**src/rtl/uart_autobaud.sv**
```systemverilog
// Measures a 0x55 sync character on RX and reports the UART clocks-per-bit.
// Optional AUTOBAUD_GLITCH_FILTER_EN adds a 3-sample majority filter on the synchronized RX.
module uart_autobaud #(
    parameter int CNT_W = 19
) (
    input  logic        wb_clk_i,
    input  logic        wb_rst_i,
    input  logic        uart_rx_i,
    input  logic        start_i,
    input  logic [15:0] la_cpb_i,
    output logic [15:0] clks_per_bit_o,
    output logic        cpb_valid_o,
    output logic        busy_o,
    output logic        err_o,
    output logic        rx_sync_o
);

    typedef enum logic [2:0] {IDLE, ARM, WAIT_START, MEASURE, DONE} state_t;

    state_t           state_q, state_d;
    logic [CNT_W-1:0] c_q, c_d;
    logic [2:0]       e_q, e_d;
    logic [15:0]      r_q, r_d;
    logic             valid_q, valid_d;
    logic             busy_q, busy_d;
    logic             err_q, err_d;
    logic             sync1_q, sync1_d;
    logic             sync2_q, sync2_d;
    logic             rxs_prev_q, rxs_prev_d;
    logic             rxs;
    logic             fall;
    logic [31:0]      r_full;
    logic             r_ok;

`ifdef AUTOBAUD_GLITCH_FILTER_EN
    logic hist1_q, hist1_d;
    logic hist2_q, hist2_d;

    assign hist1_d = sync2_q;
    assign hist2_d = hist1_q;
    assign rxs     = (sync2_q & hist1_q) | (sync2_q & hist2_q) | (hist1_q & hist2_q);

    always_ff @(posedge wb_clk_i or posedge wb_rst_i) begin
        if (wb_rst_i) begin
            hist1_q <= 1'b1;
            hist2_q <= 1'b1;
        end else begin
            hist1_q <= hist1_d;
            hist2_q <= hist2_d;
        end
    end
`else
    assign rxs = sync2_q;
`endif

    assign sync1_d    = uart_rx_i;
    assign sync2_d    = sync1_q;
    assign rxs_prev_d = rxs;
    assign fall       = ~rxs & rxs_prev_q;

    // Rounded divide by 8: C spans eight bit-times between the 1st and 5th falling edges.
    assign r_full = 32'({1'b0, c_q} + (CNT_W+1)'(4)) >> 3;
    assign r_ok   = (r_full >= 32'd4) && (r_full <= 32'h0000_FFFF);

    always_comb begin
        state_d = state_q;
        c_d     = c_q;
        e_d     = e_q;
        r_d     = r_q;
        valid_d = valid_q;
        err_d   = err_q;
        case (state_q)
            IDLE, DONE: begin
                if (start_i) begin
                    state_d = ARM;
                    valid_d = 1'b0;
                    err_d   = 1'b0;
                end
            end
            ARM: begin
                // Wait for an idle-high line so a line already low is not a start edge.
                if (rxs) state_d = WAIT_START;
            end
            WAIT_START: begin
                if (fall) begin
                    state_d = MEASURE;
                    c_d     = CNT_W'(1);
                    e_d     = 3'd1;
                end
            end
            MEASURE: begin
                if (fall && (e_q == 3'd4)) begin
                    e_d = 3'd5;
                    if (r_ok) begin
                        r_d     = r_full[15:0];
                        valid_d = 1'b1;
                        state_d = DONE;
                    end else begin
                        err_d   = 1'b1;
                        state_d = IDLE;
                    end
                end else if (c_q == '1) begin
                    err_d   = 1'b1;
                    state_d = IDLE;
                end else begin
                    c_d = c_q + CNT_W'(1);
                    if (fall) e_d = e_q + 3'd1;
                end
            end
            default: state_d = IDLE;
        endcase
        busy_d = (state_d == ARM) || (state_d == WAIT_START) || (state_d == MEASURE);
    end

    always_ff @(posedge wb_clk_i or posedge wb_rst_i) begin
        if (wb_rst_i) begin
            state_q    <= IDLE;
            c_q        <= '0;
            e_q        <= '0;
            r_q        <= '0;
            valid_q    <= 1'b0;
            busy_q     <= 1'b0;
            err_q      <= 1'b0;
            sync1_q    <= 1'b1;
            sync2_q    <= 1'b1;
            rxs_prev_q <= 1'b1;
        end else begin
            state_q    <= state_d;
            c_q        <= c_d;
            e_q        <= e_d;
            r_q        <= r_d;
            valid_q    <= valid_d;
            busy_q     <= busy_d;
            err_q      <= err_d;
            sync1_q    <= sync1_d;
            sync2_q    <= sync2_d;
            rxs_prev_q <= rxs_prev_d;
        end
    end

    assign clks_per_bit_o = valid_q ? r_q : la_cpb_i;
    assign cpb_valid_o    = valid_q;
    assign busy_o         = busy_q;
    assign err_o          = err_q;
    assign rx_sync_o      = rxs;

endmodule

```
**config.mk**
```make
export PLATFORM = ihp-sg13g2
export DESIGN_NAME = uart_autobaud
export DESIGN_NICKNAME = d
export VERILOG_FILES = /design/src/rtl/uart_autobaud.sv
export SDC_FILE = /design/constraint.sdc
export NUM_CORES = 1
export LEC_CHECK = 0
export BUFFER_PORTS_ARGS = -buffer_cell sg13g2_buf_2
export CORE_ASPECT_RATIO = 1.1
export CORE_MARGIN = 30
export CORE_UTILIZATION = 45
export CTS_CLUSTER_SIZE = 5
export DETAILED_ROUTE_END_ITERATION = 7
export HOLD_SLACK_MARGIN = 0.08
export PLACE_DENSITY = 0.75
export SYNTH_ARGS = -nofsm -noshare
export SYNTH_HDL_FRONTEND = slang
export SYNTH_SLANG_ARGS = --single-unit
```
**constraint.sdc**
```tcl
create_clock -name wb_clk_i -period 3.35 [get_ports wb_clk_i]
set_input_delay 0.67 -clock wb_clk_i [delete_from_list [all_inputs] [get_ports wb_clk_i]]
set_output_delay 0.67 -clock wb_clk_i [all_outputs]
set_load 0.05 [all_outputs]
```
==> summary.md, run 1 <==
| Metric | Value |
|---|---|
| Run status | `finished, final reports clean` |
| Via density | `approximately 6.6` |
| Hold Vio Cnt, Final | `0` |
| Max clock buf depth | `2` |
| Top-Level Pins | `40` |
| Setup bufs post-CTS | `0` |
| Initial DRC Count | `~140` |
| Gpl congestion | `around 0.51` |
| Initial Util | `0.4539` |
| Setup crit start kind | `register` |
| Critical path origin | `c_q[5]` |
| CTS hold repair buffers | `0` |
| Critical Path AT | `between 2 and 2.5 ns` |
| Max Freq | `0.4544 GHz` |
| CTS tree | `done` |
| Mapped Area | `4944 µm²` |
| Top cells by area, synth | `dfrbpq_1 47%, mux2_1 9.5%, o21ai_1 5.7%, a21oi_1 4.0%, xnor2_1 3.8%` |
| Synth top area share | `0.4657` |
| Most common cell after layout, fill and taps aside | `dfrbpq_1` |
| Syn-to-layout area delta | `8.991%` |
| Pwr dens | `roughly 250 nW/µm²` |
| Total track usage | `0.04421` |
| VDD IR max | `2.359 mV` |
| Reg power frac | `0.662` |
| Drt first pass iters | `4` |
| Required time worst endpoint | `3.46 ns` |
| Final setup fails | `0` |
| Prevailing post-synth register cell | `dfrbpq_1` |
| Fin crit period | `roughly 2.2 ns` |
| CTS Sinks | `between 40 and 50` |
| Clk_skew | `around 0.0063 ns` |
| Dominant cell type by area after synthesis | `dfrbpq_1` |
| Tot Pwr | `~0.0014 W` |
| Max-fanout violation count | `0` |
| Crit Path Max Fanout | `8` |
| Post-synthesis sequential area ratio | `0.4657` |
| Num tapcells | `0` |
| Tcrit/Tclk final | `0.6569` |
| Vias in the first global route | `2178` |
| Antenna violations before repair | `0` |
| Most frequent cells in the layout | `47 x dfrbpq_1, 39 x buf_2, 31 x o21ai_1, 26 x mux2_1, 22 x a21oi_1` |
| Root buffer cell | `buf_4` |
| Xor/xnor share of the synthesized area | `0.04991` |
| Final setup TNS | `0 ns` |
| CP endpoint | `r_q[10]` |
| Synth Area per Inst | `approximately 18 µm²` |
| Clk Latency, worst-skew pair | `roughly 0.23 ns` |
| RR Endpoint | `r_q[10]` |
| Synthesized instance count | `between 200 and 300` |
| Number of library cell types mapped by synthesis | `35` |
| Psw | `roughly 0.00032 W` |
| Reg-to-Reg Start | `c_q[5]` |
| Max-slew violation count | `0` |
| DRT antenna net count | `0` |
| Synthesized flop and latch total | `between 40 and 50` |
| R2R depth | `7` |
| Ant diodes | `0` |
| Clock network power share | `0.160` |
| # port buffers | `39` |
| # DRC | `0` |
| Place WS | `between 1 and 1.5 ns` |
| Leakage power | `~370 nW` |
| Placeable core region | `about 11000 µm²` |
| R2R setup slack | `approximately 1.1 ns` |
| Simple-gate portion of the synthesized area | `0.1901` |
| Mean routed wirelength per cell | `26.30 µm` |
| Final WL | `8.757 mm` |
| P_int | `between 0.001 and 0.0015 W` |
| Cts bufs inserted | `9` |
| Die W | `around 160 µm` |
| Switch share | `0.2376` |
| Die area | `27180 µm²` |
| Worst-margin pin slew | `just under 0.4 ns` |
| Gr ovfl total | `0` |
| Via count | `approximately 2200` |
| Nets | `between 300 and 400` |
| Post-synthesis compound-gate area fraction | `0.1259` |
| Yosys Warn Count | `1` |
| Crit path kind | `register to register` |
| Die Y | `169.9 µm` |
| Slew margin rel. | `0.8429` |
| Syn nets | `301` |
| DP Wirelength | `~7.0 mm` |
| Logic pwr share | `0.177` |
| Unrepaired setup endpoints after global routing | `false` |
| Largest net degree at the start of global routing | `9` |
| Hold Crit Class | `register to register` |
| Final core occ | `0.4948` |
| # H-tree levels | `3` |
| Mux contribution to synthesized area | `0.1156` |
| Worst setup EP type | `register` |
| Worst Slack Setup Final | `around 1.1 ns` |
| Largest family of logic cells by synthesized area | `simple AND/OR/NAND/NOR gates` |
| Cts repair resizes | `0` |
| Max_cap viols | `0` |
| Share of layout cells above drive strength 1 | `0.1712` |
| Placement Rows | `29` |
| First-pass GRT wire length | `between 10 and 15 mm` |
| CTS clock-pin slew for the worst setup and hold paths | `around 0.05 ns` |
cells in the mapped netlist (all sizes together), types with 10 or more instances:
master / n
dfrbpq: 47
mux2: 31
o21ai: 31
a21oi: 22
buf: 17
inv: 13
or3: 13
xnor2: 13
nand2: 10
nand3: 10
nor3: 10
worst min path at each step:
stage	cells past startpoint	to	start
2_1_floorplan	0	rx_sync_o	sync1_q
3_3_place_gp	0	rx_sync_o	sync1_q
3_5_place_dp	0	rx_sync_o	sync1_q
4_1_cts	0	rx_sync_o	sync1_q
5_1_grt	0	rx_sync_o	sync1_q
6_report	0	rx_sync_o	sync1_q
critical path: stages (launching register included):
cell and delay, ns:
dfrbpq_1 0.27, nand4_1 0.39, nor3_2 0.26, nand4_1 0.30, xor2_1 0.20, a221oi_1 0.19, buf_1 0.24, mux2_2 0.23
area by class of cell:
class / instances / area, µm²
clock inverter: 1 / 5.443
inverter: 13 / 70.76
sequential: 47 / 2302
clock buffer: 9 / 130.6
multi-input combinational: 204 / 2380
timing repair buffer: 59 / 499.0
fill: 622 / 5503
stage by stage:
stage                     hold slack, ns  std cells  instance area [µm²]
final                             0.1990        333                 5389
after global routing              0.2010        333                 5389
after CTS                         0.2008        333                 5389
after detailed placement          0.1882        323                 5253
after global placement            0.1865        323                 5253
after floorplan                   0.1836        281                 4944
flip-flops by register name (all words and copies together), names as in the netlist:
signal	cells
err_o	1
busy_o	1
r_q	16
rx_sync_o	1
c_q	19
state_q	3
e_q	3
rxs_prev_q	1
sync1_q	1
cpb_valid_o	1
layer usage:
layer	global-route usage	up-vias	routed length [µm]
Metal3	0.06552	59	3769
Metal5	0	-	0
Metal2	0.1178	1001	4717
Metal4	0	0	270
Metal1	-	1146	-
power by group through the flow:
stage | Sequential, W | Combinational (W) | Clock (W)
2_1_floorplan | 0.000907 | 0.000175 | 0
3_3_place_gp | 0.000908 | 0.000235 | 0
3_5_place_dp | 0.000911 | 0.000243 | 0
4_1_cts | 0.000901 | 0.000245 | 0.000226
6_report | 0.000901 | 0.000241 | 0.000218
5_1_grt | 0.000907 | 0.000271 | 0.000243
kinds of logic after synthesis:
| kind of cell | count (synthesis) |
|---|---|
| simple gates | 92 |
| buf+inv | 30 |
| compound gates | 64 |
| mux | 31 |
| xor+xnor | 17 |
| flops | 47 |
No activity file was read; power rests on OpenSTA's default activity.
==> inputs of run 2 (changes only) <==
- ABC_AREA: not set -> 1
- clock period: 3.35 -> 2.1 ns (I/O delays scaled with it)
==> run 2 against run 1 <==
Core utilization grew 1.6 points. Setup slack worse by 0.87 ns. Critical endpoint is now r_q[1]. Area after synthesis shrank 0.55%. Global-route usage hardly changed. Final area is 0.30% lower.
==> summary.md, run 2 <==
| Metric | Value |
|---|---|
| WP buf/inv | `2 (was 1)` |
| Largest registers | `c_q (19), r_q (16) (unchanged)` |
| Most common cell after layout, fill and taps aside | `inv_1 (was dfrbpq_1)` |
| Initial DRC Count | `121 (was 135)` |
| Delay-heaviest family, CP | `simple AND/OR/NAND/NOR gates (unchanged)` |
| Dominant cell type by area after synthesis | `dfrbpq_1 (unchanged)` |
| Cts bufs inserted | `9 (unchanged)` |
| Final setup TNS | `0 ns (unchanged)` |
| Final setup fails | `0 (unchanged)` |
| Most frequent cells after synthesis | `48 x inv_1, 47 x dfrbpq_1, 37 x nor2_1 (was 47 x dfrbpq_1, 31 x o21ai_1, 26 x mux2_1)` |
| Syn-to-layout area delta | `9.262% (was 8.991%)` |
| Die Y | `169.6 µm (was 169.9 µm)` |
| Worst-margin pin slew | `0.2856 ns (was 0.3938 ns)` |
| Most frequent cells in the layout | `49 x inv_1, 47 x dfrbpq_1, 40 x buf_2, 37 x nor2_1, 34 x nand2_1 (was 47 x dfrbpq_1, 39 x buf_2, 31 x o21ai_1, 26 x mux2_1, 22 x a21oi_1)` |
| Cell with the most instances after synthesis | `inv_1 (was dfrbpq_1)` |
| Reg-to-Reg Start | `c_q[2] (was c_q[5])` |
| Worst setup EP type | `register (unchanged)` |
| Hold_ws | `0.1964 ns (was 0.1990 ns)` |
| Gr ovfl total | `0 (unchanged)` |
| Via count | `2239 (was 2206)` |
| Unrepaired setup endpoints after global routing | `false (unchanged)` |
| Share of layout cells above drive strength 1 | `0.2124 (was 0.1712)` |
| Fin crit period | `1.824 ns (was 2.201 ns)` |
| Drt first pass iters | `4 (unchanged)` |
| Reg power frac | `0.647 (was 0.662)` |
| Worst path cell trace | `nand3_1, nor2_2, buf_1, nor2_1, nor2_1, nor3_2, nand2_1, nor2b_2, nand3_1, nand2_2, buf_1, nor2_1, a21oi_2 (was nand4_1, nor3_2, nand4_1, xor2_1, a221oi_1, buf_1, mux2_2)` |
| Largest net degree at the start of global routing | `9 (unchanged)` |
| Top cells by area, synth | `dfrbpq_1 47%, nor2_1 5.5%, inv_1 5.3%, mux2_1 5.2%, nand2_1 5.0% (was dfrbpq_1 47%, mux2_1 9.5%, o21ai_1 5.7%, a21oi_1 4.0%, xnor2_1 3.8%)` |
| Gpl congestion | `0.5188 (was 0.5078)` |
| Synth top area share | `0.4683 (was 0.4657)` |
| # port buffers | `39 (unchanged)` |
| CTS hold repair buffers | `0 (unchanged)` |
| Leakage power | `342.5 nW (was 370.7 nW)` |
| DP Wirelength | `6.942 mm (was 7.023 mm)` |
| Mapped Area | `4917 µm² (was 4944 µm²)` |
| Post-synthesis sequential area ratio | `0.4683 (was 0.4657)` |
| VDD IR max | `2.698 mV (was 2.359 mV)` |
| Synth Area per Inst | `15.13 µm² (was 17.60 µm²)` |
| Yosys Warn Count | `1 (unchanged)` |
| Number of flip-flops in the largest register | `19 (unchanged)` |
| Max-fanout violation count | `0 (unchanged)` |
| Hold Crit Class | `register to register (unchanged)` |
| Setup bufs post-CTS | `0 (unchanged)` |
| Worst path most repeated cell | `nor2_1 (was nand4_1)` |
| Max clock buf depth | `2 (unchanged)` |
| CTS clock-pin slew for the worst setup and hold paths | `0.04 ns (was 0.05 ns)` |
| Final Instance Area | `5372 µm² (was 5389 µm²)` |
| Critical Path AT | `1.93 ns (was 2.31 ns)` |
| Via density | `5.801 (was 6.625)` |
| P_int | `0.001682 W (was 0.001037 W)` |
| Critical path origin | `c_q[2] (was c_q[5])` |
| Min-delay src | `sync1_q (unchanged)` |
| Mean routed wirelength per cell | `21.72 µm (was 26.30 µm)` |
| Pwr dens | `414.8 nW/µm² (was 252.4 nW/µm²)` |
| Root buffer cell | `buf_4 (unchanged)` |
| Slew margin rel. | `0.8861 (was 0.8429)` |
| Min-Delay Path Depth | `0 (unchanged)` |
| Cell depth of the worst setup path | `13 (was 7)` |
| Placement Rows | `28 (was 29)` |
| Die W | `159.7 µm (was 159.9 µm)` |
| Placeable core region | `10520 µm² (was 10890 µm²)` |
| Hold Vio Cnt, Final | `0 (unchanged)` |
| CTS tree | `done (unchanged)` |
| Prevailing post-synth register cell | `dfrbpq_1 (unchanged)` |
| Slowest-stage cell, CP | `nand3_1 (was nand4_1)` |
| DP Area | `5236 µm² (was 5253 µm²)` |
| Crit Path Max Fanout | `8 (unchanged)` |
| Die area | `27080 µm² (was 27180 µm²)` |
| Max-slew violation count | `0 (unchanged)` |
| Clock network power share | `0.151 (was 0.160)` |
| Max Freq | `0.5481 GHz (was 0.4544 GHz)` |
| Required time worst endpoint | `2.21 ns (was 3.46 ns)` |
| CTS Sinks | `47 (unchanged)` |
| Cts repair resizes | `0 (unchanged)` |
| Max_cap viols | `0 (unchanged)` |
| Psw | `0.0005464 W (was 0.0003231 W)` |
| Final WL | `8.384 mm (was 8.757 mm)` |
| Top-Level Pins | `40 (unchanged)` |
| # DRC | `0 (unchanged)` |
| Syn nets | `345 (was 301)` |
| Antenna violations before repair | `0 (unchanged)` |
| R2R depth | `13 (was 7)` |
| Initial Util | `0.4676 (was 0.4539)` |
| # H-tree levels | `3 (unchanged)` |
| Setup crit start kind | `register (unchanged)` |
| DRT antenna net count | `0 (unchanged)` |
| Clk_skew | `0.003404 ns (was 0.006277 ns)` |
| Clk Latency, worst-skew pair | `0.23 ns (about the same)` |
| Max incr delay on CP | `0.27 ns (was 0.39 ns)` |
| Logic pwr share | `0.202 (was 0.177)` |
| Reg with most FFs | `c_q (unchanged)` |
| Num tapcells | `0 (unchanged)` |
| Tcrit/Tclk final | `0.8688 (was 0.6569)` |
| Switch share | `0.2452 (was 0.2376)` |
| Synthesized flop and latch total | `47 (unchanged)` |
| Number of library cell types mapped by synthesis | `30 (was 35)` |
| Synthesized instance count | `325 (was 281)` |
| Crit path kind | `register to register (unchanged)` |
| Run status | `finished, final reports clean (unchanged)` |
| Ant diodes | `0 (unchanged)` |
| Nets | `407 (was 354)` |
| Total track usage | `0.04378 (was 0.04421)` |
| First-pass GRT wire length | `13.62 mm (was 13.79 mm)` |
| Vias in the first global route | `2299 (was 2178)` |
## run 2: cell count changes in the layout (fill, tap and decap cells not counted), moves of 5 or more
cell,delta
nor2_1,+28
xnor2_1,-6
mux2_2,-5
inv_1,+35
mux2_1,-12
nand2_2,+22
a21o_1,-6
nand2_1,+24
or3_1,-13
## run 2: layout make-up
cell class	instances	area, µm²
Clock buffer	9	130.6
Clock inverter	1	5.443
Fill cell	608	5144
Inverter	50	275.8
Multi-Input combinational cell	219	2150
Sequential cell	47	2302
Timing Repair Buffer	60	508.0
## run 2: cell families (layout without fill, tap and decap cells)
family | after synthesis | count (layout) | share of synthesized area
AOI/OAI and AO/OA | 51 | 51 | 0.09926
DFF | 47 | 47 | 0.4683
muxes | 14 | 14 | 0.05166
and+or+nand+nor | 145 | 145 | 0.2598
xor gates and xnor gates | 9 | 9 | 0.02657
buffers and inverters | 59 | 120 | 0.09447
## run 2: final timing paths
path	slack [ns]	end
worst max-delay path	0.28	r_q[1]
worst min-delay path	0.20	rx_sync_o
worst max register to register	0.28	r_q[1]
worst min register to register	0.20	rx_sync_o
max in group asynchronous	1.07	c_q[2]
min in group asynchronous	0.52	sync1_q
## run 2: through the flow
step                std cells  total power (W)  utilization  worst slack [ns]
floorplan                 325         0.001774            -            0.4936
global route              386         0.002340       0.5109           0.06129
global placement          376         0.001898       0.4979            0.3774
CTS                       386         0.002245       0.5109            0.2817
finish                    386         0.002229       0.5109            0.2756
detailed placement        376         0.001906       0.4979            0.2884
## run 2: power by group through the flow
stage | registers [W] | clock network, W | logic (W)
6_report | 0.00144 | 0.000337 | 0.000450
5_1_grt | 0.00145 | 0.000383 | 0.000508
4_1_cts | 0.00144 | 0.000350 | 0.000455
3_5_place_dp | 0.00146 | 0 | 0.000450
3_3_place_gp | 0.00145 | 0 | 0.000448
2_1_floorplan | 0.00147 | 0 | 0.000301
## run 2: metal layers
| metal | routed length, µm | global-route usage |
|---|---|---|
| Metal2 | 4518 | 0.1122 |
| Metal3 | 3680 | 0.06822 |
| Metal4 | 142 | 0 |
| Metal5 | 44 | 0 |
